**config.mk**
```make
export PLATFORM = ihp-sg13g2
export DESIGN_NAME = fft_mag_arbiter_flat
export DESIGN_NICKNAME = d
export VERILOG_FILES = /design/src/rtl/fft_mag_arbiter_if.sv /design/src/rtl/fft_mag_arbiter.sv /design/src/flat_wrapper.sv
export SDC_FILE = /design/constraint.sdc
export NUM_CORES = 1
export LEC_CHECK = 0
export BUFFER_PORTS_ARGS = -buffer_cell sg13g2_buf_1
export CAP_MARGIN = 40
export CORE_UTILIZATION = 35
export CTS_BUF_LIST = sg13g2_buf_2 sg13g2_buf_4 sg13g2_buf_8
export DETAILED_ROUTE_END_ITERATION = 10
export PLACE_DENSITY = 0.7
export SYNTH_ARGS = -nofsm -noshare
export SYNTH_HDL_FRONTEND = slang
export SYNTH_SLANG_ARGS = --single-unit
```
**constraint.sdc**
```tcl
create_clock -name clk -period 1.8 [get_ports clk]
set_clock_uncertainty 0.05 [all_clocks]
set_input_delay 0.18 -clock clk [delete_from_list [all_inputs] [get_ports clk]]
set_output_delay 0.18 -clock clk [all_outputs]
set_load 0.005 [all_outputs]
```
**src/rtl/fft_mag_arbiter_if.sv**
```systemverilog
// Bundle between the per-channel FFT output buffers, the shared magnitude unit
// and the detection stage, as seen by fft_mag_arbiter (slave) and its environment (master).
interface fft_mag_arbiter_if #(
    parameter int unsigned NUM_CH = 4,
    parameter int unsigned DW     = 16,
    parameter int unsigned CH_W   = $clog2(NUM_CH)
);
    logic                 arb_en;
    logic [NUM_CH-1:0]    req_valid;
    logic [NUM_CH-1:0]    req_ready;
    logic [NUM_CH*DW-1:0] req_i;
    logic [NUM_CH*DW-1:0] req_q;
    logic [NUM_CH-1:0]    req_last;
    logic [DW-1:0]        mag_i;
    logic [DW-1:0]        mag_q;
    logic [DW-1:0]        mag_m;
    logic                 out_valid;
    logic [CH_W-1:0]      out_ch;
    logic [DW-1:0]        out_m;
    logic                 out_last;
    logic                 busy;

    modport master (
        output arb_en, req_valid, req_i, req_q, req_last, mag_m,
        input  req_ready, mag_i, mag_q, out_valid, out_ch, out_m, out_last, busy
    );

    modport slave (
        input  arb_en, req_valid, req_i, req_q, req_last, mag_m,
        output req_ready, mag_i, mag_q, out_valid, out_ch, out_m, out_last, busy
    );
endinterface

```
**src/rtl/fft_mag_arbiter.sv**
```systemverilog
// Round-robin sharing of one fixed-latency magnitude unit between NUM_CH FFT streams,
// with channel/last tags delayed to match the unit. Optional frame lock: FFT_MAG_ARB_FRAME_LOCK_EN.
module fft_mag_arbiter #(
    parameter int unsigned NUM_CH      = 4,
    parameter int unsigned CH_W        = $clog2(NUM_CH),
    parameter int unsigned MAG_LATENCY = 3,
    parameter int unsigned DW          = 16
) (
    input  logic             clk,
    input  logic             rst,
    fft_mag_arbiter_if.slave bus
);
    localparam int unsigned NSTG = MAG_LATENCY + 1;

    logic [CH_W-1:0] rr_ptr;
    logic            gnt_vld;
    logic [CH_W-1:0] gnt_ch;
    logic [CH_W-1:0] cand;
    logic            locked;
    logic [CH_W-1:0] lock_ch;

    logic [DW-1:0]   mag_i_r;
    logic [DW-1:0]   mag_q_r;
    logic [NSTG-1:0] tag_vld;
    logic [NSTG-1:0] tag_last;
    logic [CH_W-1:0] tag_ch [NSTG];
    logic            out_valid_r;
    logic [CH_W-1:0] out_ch_r;
    logic [DW-1:0]   out_m_r;
    logic            out_last_r;
    logic            busy_r;

`ifdef FFT_MAG_ARB_FRAME_LOCK_EN
    localparam logic [0:0] ST_FREE = 1'b0;
    localparam logic [0:0] ST_LOCK = 1'b1;

    logic [0:0]      lock_st;
    logic [0:0]      lock_st_nxt;
    logic [CH_W-1:0] lock_ch_r;
    logic [CH_W-1:0] lock_ch_nxt;

    always_ff @(posedge clk or posedge rst) begin
        if (rst) begin
            lock_st   <= ST_FREE;
            lock_ch_r <= '0;
        end else begin
            lock_st   <= lock_st_nxt;
            lock_ch_r <= lock_ch_nxt;
        end
    end

    // Lock on a non-last first beat, release when the locked channel's last beat is taken
    always_comb begin
        lock_st_nxt = lock_st;
        lock_ch_nxt = lock_ch_r;
        case (lock_st)
            ST_FREE: begin
                if (gnt_vld && !bus.req_last[gnt_ch]) begin
                    lock_st_nxt = ST_LOCK;
                    lock_ch_nxt = gnt_ch;
                end
            end
            ST_LOCK: begin
                if (gnt_vld && bus.req_last[gnt_ch]) begin
                    lock_st_nxt = ST_FREE;
                end
            end
            default: lock_st_nxt = ST_FREE;
        endcase
    end

    assign locked  = (lock_st == ST_LOCK);
    assign lock_ch = lock_ch_r;
`else
    assign locked  = 1'b0;
    assign lock_ch = '0;
`endif

    // Rotating priority scan starting at rr_ptr; a held lock overrides the scan
    always_comb begin
        gnt_vld = 1'b0;
        gnt_ch  = '0;
        cand    = '0;
        if (bus.arb_en) begin
            if (locked) begin
                gnt_vld = bus.req_valid[lock_ch];
                gnt_ch  = lock_ch;
            end else begin
                for (int unsigned i = 0; i < NUM_CH; i++) begin
                    cand = CH_W'((32'(rr_ptr) + i) % NUM_CH);
                    if (!gnt_vld && bus.req_valid[cand]) begin
                        gnt_vld = 1'b1;
                        gnt_ch  = cand;
                    end
                end
            end
        end
    end

    assign bus.req_ready = gnt_vld ? (NUM_CH'(1) << gnt_ch) : '0;

    always_ff @(posedge clk or posedge rst) begin
        if (rst) begin
            rr_ptr  <= '0;
            mag_i_r <= '0;
            mag_q_r <= '0;
        end else if (gnt_vld) begin
            rr_ptr  <= (gnt_ch == CH_W'(NUM_CH - 1)) ? '0 : gnt_ch + CH_W'(1);
            mag_i_r <= bus.req_i[gnt_ch*DW +: DW];
            mag_q_r <= bus.req_q[gnt_ch*DW +: DW];
        end
    end

    // Tag delay line aligned with the magnitude unit latency
    always_ff @(posedge clk or posedge rst) begin
        if (rst) begin
            tag_vld  <= '0;
            tag_last <= '0;
            for (int unsigned s = 0; s < NSTG; s++) begin
                tag_ch[s] <= '0;
            end
        end else begin
            tag_vld[0]  <= gnt_vld;
            tag_last[0] <= bus.req_last[gnt_ch];
            tag_ch[0]   <= gnt_ch;
            for (int unsigned s = 1; s < NSTG; s++) begin
                tag_vld[s]  <= tag_vld[s-1];
                tag_last[s] <= tag_last[s-1];
                tag_ch[s]   <= tag_ch[s-1];
            end
        end
    end

    always_ff @(posedge clk or posedge rst) begin
        if (rst) begin
            out_valid_r <= 1'b0;
            out_ch_r    <= '0;
            out_m_r     <= '0;
            out_last_r  <= 1'b0;
            busy_r      <= 1'b0;
        end else begin
            out_valid_r <= tag_vld[NSTG-1];
            busy_r      <= |tag_vld;
            if (tag_vld[NSTG-1]) begin
                out_ch_r   <= tag_ch[NSTG-1];
                out_m_r    <= bus.mag_m;
                out_last_r <= tag_last[NSTG-1];
            end
        end
    end

    assign bus.mag_i     = mag_i_r;
    assign bus.mag_q     = mag_q_r;
    assign bus.out_valid = out_valid_r;
    assign bus.out_ch    = out_ch_r;
    assign bus.out_m     = out_m_r;
    assign bus.out_last  = out_last_r;
    assign bus.busy      = busy_r;
endmodule

```
**src/flat_wrapper.sv**
```systemverilog
// flat-port wrapper written by rule: the top's interface ports become plain ports
module fft_mag_arbiter_flat 
#(
    parameter int unsigned NUM_CH      = 4,
    parameter int unsigned CH_W        = $clog2(NUM_CH),
    parameter int unsigned MAG_LATENCY = 3,
    parameter int unsigned DW          = 16
)
  (clk, rst, bus_arb_en, bus_req_valid, bus_req_i, bus_req_q, bus_req_last, bus_mag_m, bus_req_ready, bus_mag_i, bus_mag_q, bus_out_valid, bus_out_ch, bus_out_m, bus_out_last, bus_busy);
  fft_mag_arbiter_if #(.NUM_CH(NUM_CH), .DW(DW), .CH_W(CH_W)) bus_i ();
  input  logic clk;
  input  logic rst;
  input wire logic [$bits(bus_i.arb_en)-1:0] bus_arb_en;
  input wire logic [$bits(bus_i.req_valid)-1:0] bus_req_valid;
  input wire logic [$bits(bus_i.req_i)-1:0] bus_req_i;
  input wire logic [$bits(bus_i.req_q)-1:0] bus_req_q;
  input wire logic [$bits(bus_i.req_last)-1:0] bus_req_last;
  input wire logic [$bits(bus_i.mag_m)-1:0] bus_mag_m;
  output wire logic [$bits(bus_i.req_ready)-1:0] bus_req_ready;
  output wire logic [$bits(bus_i.mag_i)-1:0] bus_mag_i;
  output wire logic [$bits(bus_i.mag_q)-1:0] bus_mag_q;
  output wire logic [$bits(bus_i.out_valid)-1:0] bus_out_valid;
  output wire logic [$bits(bus_i.out_ch)-1:0] bus_out_ch;
  output wire logic [$bits(bus_i.out_m)-1:0] bus_out_m;
  output wire logic [$bits(bus_i.out_last)-1:0] bus_out_last;
  output wire logic [$bits(bus_i.busy)-1:0] bus_busy;
  assign bus_i.arb_en = bus_arb_en;
  assign bus_i.req_valid = bus_req_valid;
  assign bus_i.req_i = bus_req_i;
  assign bus_i.req_q = bus_req_q;
  assign bus_i.req_last = bus_req_last;
  assign bus_i.mag_m = bus_mag_m;
  assign bus_req_ready = bus_i.req_ready;
  assign bus_mag_i = bus_i.mag_i;
  assign bus_mag_q = bus_i.mag_q;
  assign bus_out_valid = bus_i.out_valid;
  assign bus_out_ch = bus_i.out_ch;
  assign bus_out_m = bus_i.out_m;
  assign bus_out_last = bus_i.out_last;
  assign bus_busy = bus_i.busy;
  fft_mag_arbiter #(.NUM_CH(NUM_CH), .CH_W(CH_W), .MAG_LATENCY(MAG_LATENCY), .DW(DW)) u_core (.clk(clk), .rst(rst), .bus(bus_i));
endmodule
```
**ihp-sg13g2_excerpts/config.mk**
```make
# Excerpt of ihp-sg13g2/config.mk
# A value set with ?= is a default, which the design's own settings replace.
export DONT_USE_CELLS += \
sg13g2_lgcp_1 \
sg13g2_sighold \
sg13g2_slgcp_1 \
sg13g2_dfrbp_2
export MIN_ROUTING_LAYER    ?= Metal2
export MAX_ROUTING_LAYER    ?= Metal5
```
**ihp-sg13g2_excerpts/tech.lef**
```lef
# Excerpt of ihp-sg13g2/lef/sg13g2_tech.lef
LAYER Metal1
  TYPE ROUTING ;
  DIRECTION HORIZONTAL ;
  PITCH 0.42 ;
  WIDTH 0.16 ;
END Metal1
LAYER Metal2
  TYPE ROUTING ;
  DIRECTION VERTICAL ;
  PITCH 0.48 ;
  WIDTH 0.20 ;
END Metal2
LAYER Metal3
  TYPE ROUTING ;
  DIRECTION HORIZONTAL ;
  PITCH 0.42 ;
  WIDTH 0.20 ;
END Metal3
LAYER Metal4
  TYPE ROUTING ;
  DIRECTION VERTICAL ;
  PITCH 0.48 ;
  WIDTH 0.20 ;
END Metal4
LAYER Metal5
  TYPE ROUTING ;
  DIRECTION HORIZONTAL ;
  PITCH 0.42 ;
  WIDTH 0.20 ;
END Metal5
# Excerpt of ihp-sg13g2/lef/sg13g2_stdcell.lef
SITE CoreSite
  CLASS CORE ;
  SIZE 0.48 BY 3.78 ;
END CoreSite
```
**ihp-sg13g2_excerpts/setRC.tcl**
```tcl
# Excerpt of ihp-sg13g2/setRC.tcl
# Resistance in kohm and capacitance in pF, per um of wire. Final timing uses extracted values instead.
set_layer_rc -layer Metal2 -resistance 2.53519E-03 -capacitance 1.69121E-04
set_layer_rc -layer Metal3 -resistance 1.54329E-03 -capacitance 1.82832E-04
set_layer_rc -layer Metal4 -resistance 6.31424E-04 -capacitance 1.66454E-04
set_layer_rc -layer Metal5 -resistance 6.84051E-04 -capacitance 8.57431E-05
set_wire_rc -signal -resistance 2.07259E-03 -capacitance 1.73072E-04
set_wire_rc -clock -resistance 2.48603E-03 -capacitance 1.44812E-04
```
**ihp-sg13g2_excerpts/cells.lib**
```liberty
/* Excerpt of the cell library that the flow read, with its values unchanged. Cells: for some kinds
   of gate, the type with the most total area after synthesis (run 1). Some cells of the worst setup
   path after synthesis (run 1) are included. Some of that path's arcs have their delay table, in
   full. Of an arc's conditions, only those that set its delay on the path are kept. Further tables
   are examples, with their first few index points only. Everything else is left out. */
/* ihp-sg13g2/lib/sg13g2_stdcell_typ_1p20V_25C.lib */
library (sg13g2_stdcell_typ_1p20V_25C) {
  delay_model : table_lookup;
  capacitive_load_unit (1,pf);
  leakage_power_unit : "1pW";
  time_unit : "1ns";
  voltage_unit : "1V";
  input_threshold_pct_fall : 50;
  input_threshold_pct_rise : 50;
  nom_temperature : 25;
  nom_voltage : 1.2;
  output_threshold_pct_fall : 50;
  output_threshold_pct_rise : 50;
  slew_lower_threshold_pct_fall : 20;
  slew_lower_threshold_pct_rise : 20;
  slew_upper_threshold_pct_fall : 80;
  slew_upper_threshold_pct_rise : 80;
  operating_conditions (sg13g2_stdcell_typ_1p20V_25C) {
    process : 1;
    temperature : 25;
    voltage : 1.2;
  }
  power_lut_template (POWER_7x7ds1) {
    variable_1 : input_transition_time;
    variable_2 : total_output_net_capacitance;
  }
  lu_table_template (TIMING_DELAY_7x7ds1) {
    variable_1 : input_net_transition;
    variable_2 : total_output_net_capacitance;
  }
  power_lut_template (passive_POWER_7x1ds1) {
    variable_1 : input_transition_time;
  }
  cell (sg13g2_a22oi_1) {
    area : 10.8486;
    cell_leakage_power : 138.865;
    pin (Y) {
      direction : "output";
      function : "!((A1*A2)+(B1*B2))";
      max_capacitance : 0.3;
      timing () {
        related_pin : "B2";
        timing_sense : negative_unate;
        timing_type : combinational;
        when : "(A1 * !A2)";
        cell_rise (TIMING_DELAY_7x7ds1) {
          index_1 ("0.0186, 0.0966, 0.174, 0.3294, 0.6408, 1.263, 2.5074");
          index_2 ("0.001, 0.0234, 0.039, 0.0648, 0.108, 0.18, 0.3");
          values ( \
            "0.0488768, 0.181292, 0.271338, 0.41983, 0.66821, 1.08206, 1.77091", \
            "0.0767183, 0.216653, 0.307048, 0.455959, 0.704842, 1.11851, 1.80894", \
            "0.0944001, 0.250369, 0.341671, 0.49049, 0.739276, 1.15394, 1.84245", \
            "0.118289, 0.310258, 0.410019, 0.563008, 0.81227, 1.22599, 1.91567", \
            "0.150558, 0.4019, 0.523683, 0.69707, 0.958837, 1.37604, 2.06512", \
            "0.191179, 0.527392, 0.684325, 0.902302, 1.20882, 1.66016, 2.35871", \
            "0.240286, 0.68933, 0.902984, 1.18863, 1.58235, 2.12844, 2.91052" \
          );
        }
      }
      internal_power () {
        related_pin : "B2";
        rise_power (POWER_7x7ds1) {
          index_1 ("0.0186, 0.0966, 0.174");
          index_2 ("0.001, 0.0234");
          values ( \
            "0.00281697, 0.00308297", \
            "0.0025287, 0.00283682", \
            "0.00258575, 0.00281569" \
          );
        }
      }
    }
    pin (A1) {
      direction : "input";
      capacitance : 0.00310361;
    }
    pin (A2) {
      direction : "input";
      capacitance : 0.00309569;
    }
    pin (B1) {
      direction : "input";
      capacitance : 0.00303787;
    }
    pin (B2) {
      direction : "input";
      capacitance : 0.00301539;
    }
  }
  cell (sg13g2_buf_2) {
    area : 9.072;
    cell_leakage_power : 181.545;
    pin (X) {
      direction : "output";
      function : "A";
      max_capacitance : 0.6;
    }
    pin (A) {
      direction : "input";
      capacitance : 0.00261926;
    }
  }
  cell (sg13g2_buf_8) {
    area : 23.5872;
    pin (X) {
      direction : "output";
      function : "A";
      max_capacitance : 2.4;
      timing () {
        related_pin : "A";
        timing_sense : positive_unate;
        timing_type : combinational;
        cell_rise (TIMING_DELAY_7x7ds1) {
          index_1 ("0.0186, 0.0966, 0.174, 0.3294, 0.6408, 1.263, 2.5074");
          index_2 ("0.001, 0.1872, 0.312, 0.5184, 0.864, 1.44, 2.4");
          values ( \
            "0.0558704, 0.128711, 0.172578, 0.244419, 0.365035, 0.565099, 0.898737", \
            "0.0936785, 0.167695, 0.211413, 0.283443, 0.403843, 0.604508, 0.938082", \
            "0.118276, 0.194256, 0.23788, 0.309986, 0.430223, 0.630608, 0.964049", \
            "0.153844, 0.234287, 0.277558, 0.348997, 0.468887, 0.668695, 1.00243", \
            "0.202884, 0.292883, 0.335451, 0.406911, 0.526009, 0.725633, 1.05896", \
            "0.269509, 0.377137, 0.419155, 0.489546, 0.608051, 0.806617, 1.13888", \
            "0.359444, 0.487487, 0.536873, 0.606497, 0.725066, 0.923544, 1.25452" \
          );
        }
      }
    }
    pin (A) {
      direction : "input";
      capacitance : 0.00856578;
    }
  }
  cell (sg13g2_dfrbpq_1) {
    area : 48.9888;
    cell_leakage_power : 510.516;
    pin (Q) {
      direction : "output";
      function : "IQ";
      max_capacitance : 0.3;
    }
    pin (CLK) {
      direction : "input";
      capacitance : 0.00276968;
      internal_power () {
        rise_power (passive_POWER_7x1ds1) {
          index_1 ("0.0186, 0.0966");
          values ( \
            "0.0110468, 0.0106605" \
          );
        }
      }
    }
    pin (D) {
      direction : "input";
      capacitance : 0.00141962;
    }
    pin (RESET_B) {
      direction : "input";
      capacitance : 0.00508666;
    }
    ff (IQ,IQN) {
      clear : "RESET_B'";
      clocked_on : "CLK";
      next_state : "D";
    }
  }
  cell (sg13g2_inv_1) {
    area : 5.4432;
    cell_leakage_power : 63.0032;
    pin (Y) {
      direction : "output";
      function : "!(A)";
      max_capacitance : 0.3;
    }
    pin (A) {
      direction : "input";
      capacitance : 0.00286745;
    }
  }
  cell (sg13g2_mux2_1) {
    area : 18.144;
    cell_leakage_power : 246.339;
    pin (X) {
      direction : "output";
      function : "(!S*A0)+(S*A1)";
      max_capacitance : 0.3;
    }
    pin (A0) {
      direction : "input";
      capacitance : 0.00278055;
    }
    pin (A1) {
      direction : "input";
      capacitance : 0.00288461;
    }
    pin (S) {
      direction : "input";
      capacitance : 0.00505031;
    }
  }
  cell (sg13g2_nor3_2) {
    area : 16.3296;
    pin (Y) {
      direction : "output";
      function : "!(A+B+C)";
      max_capacitance : 0.6;
      timing () {
        related_pin : "C";
        timing_sense : negative_unate;
        timing_type : combinational;
        cell_rise (TIMING_DELAY_7x7ds1) {
          index_1 ("0.0186, 0.0966, 0.174, 0.3294, 0.6408, 1.263, 2.5074");
          index_2 ("0.001, 0.0468, 0.078, 0.1296, 0.216, 0.36, 0.6");
          values ( \
            "0.0462979, 0.253526, 0.390759, 0.617562, 0.997037, 1.62928, 2.68308", \
            "0.0695274, 0.282839, 0.420789, 0.648393, 1.02916, 1.66096, 2.71514", \
            "0.0837911, 0.313448, 0.451341, 0.678827, 1.05892, 1.69223, 2.74592", \
            "0.103388, 0.372808, 0.514885, 0.74282, 1.1224, 1.75539, 2.80949", \
            "0.131708, 0.469908, 0.631673, 0.872589, 1.25616, 1.88833, 2.94145", \
            "0.171893, 0.606864, 0.806901, 1.08925, 1.50625, 2.1514, 3.20189", \
            "0.229713, 0.794729, 1.05377, 1.40776, 1.91268, 2.63493, 3.73142" \
          );
        }
      }
    }
    pin (A) {
      direction : "input";
      capacitance : 0.00575969;
    }
    pin (B) {
      direction : "input";
      capacitance : 0.0057518;
    }
    pin (C) {
      direction : "input";
      capacitance : 0.00557185;
    }
  }
}
```
The excerpt's cells in the synthesized netlist (run 1).
Cells by type: dfrbpq_1 (count 71, area of all instances 3478.2 um^2); a22oi_1 (count 66, area of all instances 716.0 um^2); mux2_1 (count 20, area of all instances 362.9 um^2); inv_1 (count 41, area of all instances 223.2 um^2); buf_2 (count 11, area of all instances 99.8 um^2); buf_8 (count 3, area of all instances 70.8 um^2); nor3_2 (count 1, area of all instances 16.3 um^2); other types (23) (count 86, area of all instances 1037.8 um^2); all cells (count 299, area of all instances 6005.0 um^2).

Cell delays on the worst setup path before layout (run 1). Ideal clock, no wire load.

Kind: reg-to-reg. Clock arrival at the launching flip-flop: 0.0000 ns.

Arc by arc: dfrbpq_1 (pins CLK->Q, transitions rise->fall, slew at the input 0.0000 ns, load 0.0196 pF, arc delay 0.1908 ns); buf_16 (pins A->X, transitions fall->fall, slew at the input 0.0678 ns, load 0.0364 pF, arc delay 0.0929 ns); nor2_2 (pins A->Y, transitions fall->rise, slew at the input 0.0244 ns, load 0.0031 pF, arc delay 0.0474 ns); a221oi_1 (pins B2->Y, transitions rise->fall, slew at the input 0.0312 ns, load 0.0054 pF, arc delay 0.0736 ns); nor3_2 (pins C->Y, transitions fall->rise, slew at the input 0.0800 ns, load 0.0356 pF, arc delay 0.2246 ns); buf_8 (pins A->X, transitions rise->rise, slew at the input 0.2561 ns, load 0.0333 pF, arc delay 0.1507 ns); a22oi_1 (pins A2->Y, transitions rise->fall, slew at the input 0.0405 ns, load 0.0030 pF, arc delay 0.0653 ns); a22oi_1 (pins B2->Y, transitions fall->rise, slew at the input 0.0461 ns, load 0.0014 pF, arc delay 0.0612 ns).

Data arrival time: 0.9064 ns. Data required time: 1.6213 ns. Path slack: 0.7149 ns.

==> results of run 1 <==
-- worst max-delay path by stage --
stage / cells past startpoint / to / slack (ps)
floorplan: 1 / u_core.bus.busy / 120
global placement: 8 / u_core.bus.mag_q[2] / 340
detailed placement: 8 / u_core.bus.mag_q[10] / 280
CTS: 6 / bus_req_ready[1] / 110
global route: 7 / bus_req_ready[2] / 60
finish: 7 / bus_req_ready[2] / 190
-- cells in the final DEF, fill, tap and decap left out, types with 3 or more instances in the layout --
cell type,Yosys,final
a221oi_1,34,34
dfrbpq_1,71,71
nor2b_1,3,3
o21ai_1,7,7
buf_1,5,259
a22oi_1,66,66
inv_1,41,50
nor2_1,5,5
dlygate4sd3_1,0,38
buf_8,3,17
nor3_1,5,5
mux2_1,20,20
buf_2,11,4
-- power by group --
group          internal (µW)  switching [µW]
Combinational            370             416
Sequential              2450            83.3
Clock                    684             441
Total                   3510             941
-- timing repair --
action / 4_1_cts / 5_1_grt
endpoints found under the setup margin: 0 / 1
hold buffers: 29 / 9
setup buffers: 0 / 3
endpoints found under the hold margin: 29 / 8
-- registers in the layout, summed over array words and instances, names as in the netlist --
name,cells
u_core.bus.out_m,16
u_core.bus.out_ch,2
u_core.bus.out_valid,1
u_core.tag_ch,8
u_core.tag_last,4
u_core.bus.mag_i,16
u_core.tag_vld,4
u_core.bus.out_last,1
u_core.rr_ptr,2
u_core.bus.busy,1
u_core.bus.mag_q,16
-- through the flow --
step	hold WS, ps	cells
2_1_floorplan	134	299
3_3_place_gp	134	536
3_5_place_dp	134	536
4_1_cts	0.248	591
5_1_grt	2.69	603
6_report	15.2	603
-- worst reg2reg max path, stage by stage (launching register included) --
cell,delay [ps]
dfrbpq_1,220
buf_1,170
nor2_2,60
a221oi_1,170
nor3_2,60
buf_1,170
a22oi_1,120
dlygate4sd3_1,390
a22oi_1,50
-- area by class of cell --
type / count / area share (%)
timing repair buffer: 302 / 29.4
sequential: 71 / 40.0
clock inverter: 9 / 0.563
clock buffer: 17 / 4.51
multi-input combinational: 161 / 22.8
inverter: 43 / 2.73
-- layer usage --
metal	up-vias	part of all wire, %	track usage, %
Metal3	136	44	13.4
Metal1	1801	-	-
Metal2	1725	51	22.2
Metal4	0	4.5	0.115
Metal5	-	0	0
-- kinds of logic after synthesis --
group / after synthesis / synth area share, %
DFF: 71 / 57.9
and+or+nand+nor: 30 / 4.96
AOI/OAI and AO/OA: 111 / 22.0
buffers and inverters: 67 / 9.12
muxes: 20 / 6.04
==> impl_metrics.prom, run 1 <==
# TYPE chip_impl_metric gauge
chip_impl_info{name="run_status",value="finished with violations"} 1
chip_impl_info{name="failing_checks",value="max-fanout violations"} 1
chip_impl_info{name="synth_top_cells_by_area",value="dfrbpq_1, a22oi_1, a221oi_1, mux2_1, inv_1"} 1
chip_impl_metric{name="synth_seq_area_share",unit="%"} 57.9
chip_impl_metric{name="firstDrtPassIters",unit=""} 4
chip_impl_metric{name="metal3_wirelength",unit="mm"} 8.13
chip_impl_metric{name="numClockSinks",unit=""} 71
chip_impl_info{name="synth_most_common_cell",value="dfrbpq_1"} 1
chip_impl_metric{name="critPathMaxStageDelay",unit="ps"} 220
chip_impl_metric{name="worst_slew_margin_rel",unit="%"} 90.2
chip_impl_info{name="crit_path_start_kind",value="register"} 1
chip_impl_info{name="crit_path_start",value="u_core.rr_ptr[1]"} 1
chip_impl_metric{name="wire_length_the_detailed_router_placed_on_metal2",unit="mm"} 9.36
chip_impl_metric{name="hold_path_depth",unit=""} 3
chip_impl_info{name="crit_family",value="buffers and inverters"} 1
chip_impl_metric{name="drt_drc_violations_left",unit=""} 0
chip_impl_metric{name="worst-endpoint-required",unit="ps"} 1570
chip_impl_metric{name="power.density",unit="mW/mm²"} 511
chip_impl_info{name="leading_cell_types_by_count_after_synthesis",value="dfrbpq_1, a22oi_1, inv_1"} 1
chip_impl_metric{name="number_of_filler_instances_in_the_final_layout",unit=""} 944
chip_impl_metric{name="cts-buffers-inserted",unit=""} 17
chip_impl_metric{name="chipWidth",unit="µm"} 166
chip_impl_metric{name="footprint_of_the_flip_flops_and_latches",unit="mm²"} 0.00348
chip_impl_metric{name="place.gp.congestion",unit=""} 0.620
chip_impl_metric{name="finish.instance_area",unit="mm²"} 0.00870
chip_impl_metric{name="fmaxAchievable",unit="MHz"} 622
chip_impl_metric{name="synth.cell_area",unit="mm²"} 0.00601
chip_impl_metric{name="n_antenna_cell",unit=""} 0
chip_impl_metric{name="grt_start_max_net_pins",unit=""} 17
chip_impl_info{name="worst_hold_path.endpoint",value="u_core.bus.mag_i[12]"} 1
chip_impl_metric{name="cp_max_fo",unit=""} 7
chip_impl_metric{name="track_usage",unit="%"} 8.68
chip_impl_info{name="crit_chain",value="buf_1 > nor2_2 > a221oi_1 > nor3_2 > buf_1 > buf_1 > buf_1"} 1
chip_impl_metric{name="max_cap_violations",unit=""} 0
chip_impl_metric{name="layout_min_cycle_time",unit="ps"} 1610
chip_impl_metric{name="grt_pass1_vias",unit=""} 3606
chip_impl_metric{name="report.final.setup_viol",unit=""} 0
chip_impl_metric{name="initialDrtViolationCount",unit=""} 208
chip_impl_metric{name="post_dp_cell_area",unit="mm²"} 0.00762
chip_impl_metric{name="clock_tree.buffer_depth",unit=""} 2
chip_impl_info{name="worst_flop_to_flop_path_startpoint",value="u_core.rr_ptr[1]"} 1
chip_impl_metric{name="path_clk_slew",unit="ps"} 30
chip_impl_metric{name="worst_skew_pair.late_latency",unit="ps"} 330
chip_impl_metric{name="final_net_count",unit=""} 751
chip_impl_info{name="min_from",value="bus_req_i[44]"} 1
chip_impl_metric{name="max_slew.worst_pin.slew",unit="ps"} 245
chip_impl_metric{name="leakagePower",unit="µW"} 0.561
chip_impl_metric{name="routed_metal4_length",unit="µm"} 815
chip_impl_metric{name="setup_tns_final",unit="ps"} 0
chip_impl_metric{name="totalPowerFinal",unit="µW"} 4450
chip_impl_metric{name="avgViaCountPerCell",unit=""} 6.07
chip_impl_metric{name="multiInputGateArea",unit="mm²"} 0.00198
chip_impl_metric{name="die-height",unit="µm"} 166
chip_impl_metric{name="synthCells",unit=""} 299
chip_impl_metric{name="cts.repair.resized",unit=""} 0
chip_impl_metric{name="fanout_violations",unit=""} 1
chip_impl_info{name="critical_path.reg2reg.endpoint",value="u_core.bus.mag_q[9]"} 1
chip_impl_info{name="synth_top_cell_by_area",value="dfrbpq_1"} 1
chip_impl_metric{name="post-synth-top-area-fraction",unit="%"} 57.9
chip_impl_metric{name="die_footprint",unit="mm²"} 0.0276
chip_impl_metric{name="synth_warnings",unit=""} 1
chip_impl_metric{name="floorplan.tapcells",unit=""} 0
chip_impl_metric{name="post_detail_place_hpwl",unit="mm"} 14.3
chip_impl_metric{name="r2r_worst_path_depth",unit=""} 8
chip_impl_metric{name="drv_slew",unit=""} 0
chip_impl_metric{name="post-place-ws",unit="ps"} 276
chip_impl_info{name="grt_setup_unrepaired",value="false"} 1
chip_impl_metric{name="num_vias",unit=""} 3662
chip_impl_metric{name="setup_slack",unit="ps"} 191
chip_impl_metric{name="initial_core_utilization",unit="%"} 35.8
chip_impl_info{name="worstSetupEndpointType",value="primary output"} 1
chip_impl_info{name="hold_path_class",value="primary input to register"} 1
chip_impl_metric{name="post_route_cells_drive_above_1_share",unit="%"} 4.81
chip_impl_metric{name="final_core_area_utilization",unit="%"} 51.8
chip_impl_info{name="synth_top_flop_cell",value="dfrbpq_1"} 1
chip_impl_metric{name="floorplan.io_pins",unit=""} 212
chip_impl_metric{name="worst-endpoint-arrival",unit="ps"} 1380
chip_impl_metric{name="cts-htree-levels",unit=""} 4
chip_impl_info{name="crit_top_cell",value="buf_1"} 1
chip_impl_metric{name="area_growth",unit="%"} 44.8
chip_impl_metric{name="drt_wl_total",unit="mm"} 18.3
chip_impl_metric{name="hold_viol_final",unit=""} 0
chip_impl_metric{name="wire_length_of_the_first_global_routing_pass",unit="mm"} 26.5
chip_impl_metric{name="placement_rows",unit=""} 34
chip_impl_metric{name="worst-r2r-setup-slack",unit="ps"} 210
chip_impl_metric{name="irDropWorstVdd",unit="mV"} 5.05
chip_impl_metric{name="period_share",unit="%"} 89.4
chip_impl_metric{name="synth_area_per_cell",unit="µm²"} 20.1
chip_impl_info{name="tritoncts_clock_tree",value="built"} 1
chip_impl_info{name="critical-path-slowest-cell",value="dfrbpq_1"} 1
chip_impl_metric{name="fp.coreArea",unit="mm²"} 0.0168
chip_impl_metric{name="netlist-cell-type-count",unit=""} 30
chip_impl_metric{name="gr-total-overflow",unit=""} 0
chip_impl_metric{name="drt.antenna.violating_nets",unit=""} 0
chip_impl_metric{name="antenna_violations_before_repair",unit=""} 0
chip_impl_metric{name="crit_buf_inv",unit=""} 4
chip_impl_metric{name="port_buffers",unit=""} 211
chip_impl_metric{name="mappedNetlistNets",unit=""} 454
chip_impl_info{name="timing.setup.critical_path_class",value="register to primary output"} 1
chip_impl_metric{name="yosys_register_bits",unit=""} 71
chip_impl_metric{name="average_detailed_routed_wire_length_per_instance",unit="µm"} 30.4
chip_impl_info{name="cts.root.buffer_cell",value="buf_4"} 1
No activity file was read; power rests on OpenSTA's default activity.
==> inputs of run 2 (changes only) <==
- clock period: 1.8 -> 1.55 ns (I/O delays scaled with it)
==> impl_metrics.prom, run 2 (synthesized netlist as in run 1, its figures left out) <==
# TYPE chip_impl_metric gauge
chip_impl_metric{name="setup_tns_final",unit="ps"} 0
chip_impl_info{name="layout.cells.most_common",value="buf_1"} 1
chip_impl_metric{name="floorplan.tapcells",unit=""} 0
chip_impl_metric{name="cts-htree-levels",unit=""} 4
chip_impl_metric{name="port_buffers",unit=""} 211
chip_impl_metric{name="cts.repair.resized",unit=""} 0
chip_impl_metric{name="grt_start_max_net_pins",unit=""} 17
chip_impl_metric{name="post_detail_place_hpwl",unit="mm"} 14.5
chip_impl_metric{name="max_cap_violations",unit=""} 0
chip_impl_metric{name="gr-total-overflow",unit=""} 0
chip_impl_metric{name="floorplan.io_pins",unit=""} 212
chip_impl_metric{name="hold_path_depth",unit=""} 3
chip_impl_info{name="cts.root.buffer_cell",value="buf_4"} 1
chip_impl_metric{name="avgViaCountPerCell",unit=""} 6.09
chip_impl_info{name="run_status",value="finished with violations"} 1
chip_impl_metric{name="clock_tree.buffer_depth",unit=""} 2
chip_impl_metric{name="number_of_filler_instances_in_the_final_layout",unit=""} 871
chip_impl_metric{name="period_share",unit="%"} 92.5
chip_impl_info{name="critical_path.reg2reg.endpoint",value="u_core.bus.mag_i[11]"} 1
chip_impl_info{name="hold_path_class",value="primary input to register"} 1
chip_impl_metric{name="worst_skew_pair.late_latency",unit="ps"} 330
chip_impl_metric{name="drt_wl_total",unit="mm"} 20.6
chip_impl_metric{name="n_antenna_cell",unit=""} 0
chip_impl_info{name="timing.setup.critical_path_class",value="register to primary output"} 1
chip_impl_metric{name="cts-buffers-inserted",unit=""} 17
chip_impl_metric{name="worst-endpoint-required",unit="ps"} 1340
chip_impl_metric{name="num_vias",unit=""} 3936
chip_impl_metric{name="drt.antenna.violating_nets",unit=""} 0
chip_impl_metric{name="fmaxAchievable",unit="MHz"} 697
chip_impl_metric{name="numClockSinks",unit=""} 71
chip_impl_info{name="grt_setup_unrepaired",value="false"} 1
chip_impl_info{name="crit_chain",value="buf_1 > nor2_2 > a221oi_1 > nor3_2 > buf_4 > buf_1"} 1
chip_impl_metric{name="firstDrtPassIters",unit=""} 5
chip_impl_metric{name="wire_length_of_the_first_global_routing_pass",unit="mm"} 30.2
chip_impl_metric{name="final_net_count",unit=""} 794
chip_impl_metric{name="power.density",unit="mW/mm²"} 558
chip_impl_metric{name="track_usage",unit="%"} 9.94
chip_impl_metric{name="placement_rows",unit=""} 34
chip_impl_info{name="crit_top_cell",value="buf_1"} 1
chip_impl_info{name="commonest_cells_after_routing_fill_and_taps_aside",value="buf_1, dlygate4sd3_1, dfrbpq_1, a22oi_1, inv_1"} 1
chip_impl_info{name="worst_flop_to_flop_path_startpoint",value="u_core.rr_ptr[1]"} 1
chip_impl_metric{name="worst-endpoint-arrival",unit="ps"} 1230
chip_impl_metric{name="drv_slew",unit=""} 0
chip_impl_metric{name="cts_setup_buffers",unit=""} 0
chip_impl_metric{name="critPathMaxStageDelay",unit="ps"} 260
chip_impl_info{name="critical-path-slowest-cell",value="dfrbpq_1"} 1
chip_impl_metric{name="irDropWorstVdd",unit="mV"} 9.63
chip_impl_info{name="worst_hold_path.endpoint",value="u_core.bus.mag_i[8]"} 1
chip_impl_metric{name="die-height",unit="µm"} 166
chip_impl_metric{name="hold_viol_final",unit=""} 0
chip_impl_metric{name="place.gp.congestion",unit=""} 0.614
chip_impl_metric{name="finish.instance_area",unit="mm²"} 0.00941
chip_impl_metric{name="worst-r2r-setup-slack",unit="ps"} 130
chip_impl_metric{name="initialDrtViolationCount",unit=""} 351
chip_impl_metric{name="cp_max_fo",unit=""} 7
chip_impl_metric{name="initial_core_utilization",unit="%"} 35.8
chip_impl_info{name="tritoncts_clock_tree",value="built"} 1
chip_impl_metric{name="post_route_cells_drive_above_1_share",unit="%"} 5.57
chip_impl_info{name="min_from",value="bus_req_i[8]"} 1
chip_impl_metric{name="post_dp_cell_area",unit="mm²"} 0.00768
chip_impl_info{name="crit_path_start_kind",value="register"} 1
chip_impl_metric{name="average_detailed_routed_wire_length_per_instance",unit="µm"} 31.9
chip_impl_metric{name="chipWidth",unit="µm"} 166
chip_impl_metric{name="fp.coreArea",unit="mm²"} 0.0168
chip_impl_info{name="worstSetupEndpointType",value="primary output"} 1
chip_impl_metric{name="area_growth",unit="%"} 56.6
chip_impl_metric{name="max_slew.worst_pin.slew",unit="ps"} 239
chip_impl_metric{name="die_footprint",unit="mm²"} 0.0276
chip_impl_metric{name="layout_min_cycle_time",unit="ps"} 1430
chip_impl_metric{name="drt_drc_violations_left",unit=""} 0
chip_impl_metric{name="r2r_worst_path_depth",unit=""} 7
chip_impl_metric{name="fanout_violations",unit=""} 1
chip_impl_metric{name="grt_pass1_vias",unit=""} 3916
chip_impl_metric{name="worst_slew_margin_rel",unit="%"} 90.5
chip_impl_metric{name="antenna_violations_before_repair",unit=""} 0
chip_impl_info{name="failing_checks",value="max-fanout violations"} 1
chip_impl_metric{name="path_clk_slew",unit="ps"} 30
chip_impl_metric{name="report.final.setup_viol",unit=""} 0
chip_impl_metric{name="leakagePower",unit="µW"} 0.540
run 2: changes by cell type in the layout (fill, tap and decap cells not counted), sizes merged:
cell | previous run | this run
buf | 281 | 283
dlygate4sd3 | 38 | 79
run 2: cell type report:
type | count | area, µm² | share of cell area, %
clock buffer | 17 | 392 | 4.17
inverter | 43 | 240 | 2.55
clock inverter | 9 | 49.0 | 0.521
sequential | 71 | 3480 | 37.0
multi-input combinational | 161 | 1980 | 21.1
timing repair buffer | 345 | 3270 | 34.7
run 2: per-layer routing:
| layer | routed length, µm | vias to the layer above | track usage (%) |
|---|---|---|---|
| Metal1 | - | 1885 | - |
| Metal2 | 10900 | 1836 | 26.9 |
| Metal3 | 8130 | 215 | 13.6 |
| Metal4 | 1610 | 0 | 0.969 |
| Metal5 | 0 | - | 0 |
run 2: how the worst max path moves through the flow:
stage	slack, ps	from	endpoint
global placement	180	bus_req_valid[3]	u_core.bus.mag_i[15]
global route	0.8	u_core.rr_ptr[1]	u_core.bus.mag_i[13]
detailed placement	160	u_core.rr_ptr[1]	u_core.bus.mag_i[15]
floorplan	460	u_core.rr_ptr[1]	u_core.bus.mag_i[0]
CTS	100	u_core.rr_ptr[1]	bus_req_ready[2]
finish	120	u_core.rr_ptr[1]	bus_req_ready[2]
run 2: timing repair:
action / 4_1_cts / 5_1_grt
endpoints found under the hold margin: 47 / 5
setup endpoints to repair: 0 / 0
hold buffers: 73 / 6
run 2: stage by stage:
step / total power, µW / hold slack [ps] / util (%) / setup slack (ps) / std cells
detailed placement: 3810 / 134 / 45.8 / 162 / 541
CTS: 5240 / 0.587 / 55.5 / 105 / 640
floorplan: 3440 / 134 / - / 465 / 299
global route: 5470 / 0.288 / 56.1 / 0.827 / 646
global placement: 3780 / 134 / 45.8 / 184 / 541
finish: 5250 / 1.76 / 56.1 / 116 / 646
run 2: critical path, delay by kind of cell, from the launching register on:
| family | cells | cell delay, ps |
|---|---|---|
| AO/OA/AOI/OAI | 1 | 170 |
| buffers and inverters | 3 | 340 |
| flip-flops | 1 | 260 |
| AND/OR/NAND/NOR | 2 | 130 |
run 2: where the power goes:
group | switching, µW | total, µW | internal, µW
sequential | 103 | 2950 | 2850
combinational | 497 | 983 | 485
clock | 518 | 1310 | 794
total | 1120 | 5250 | 4130
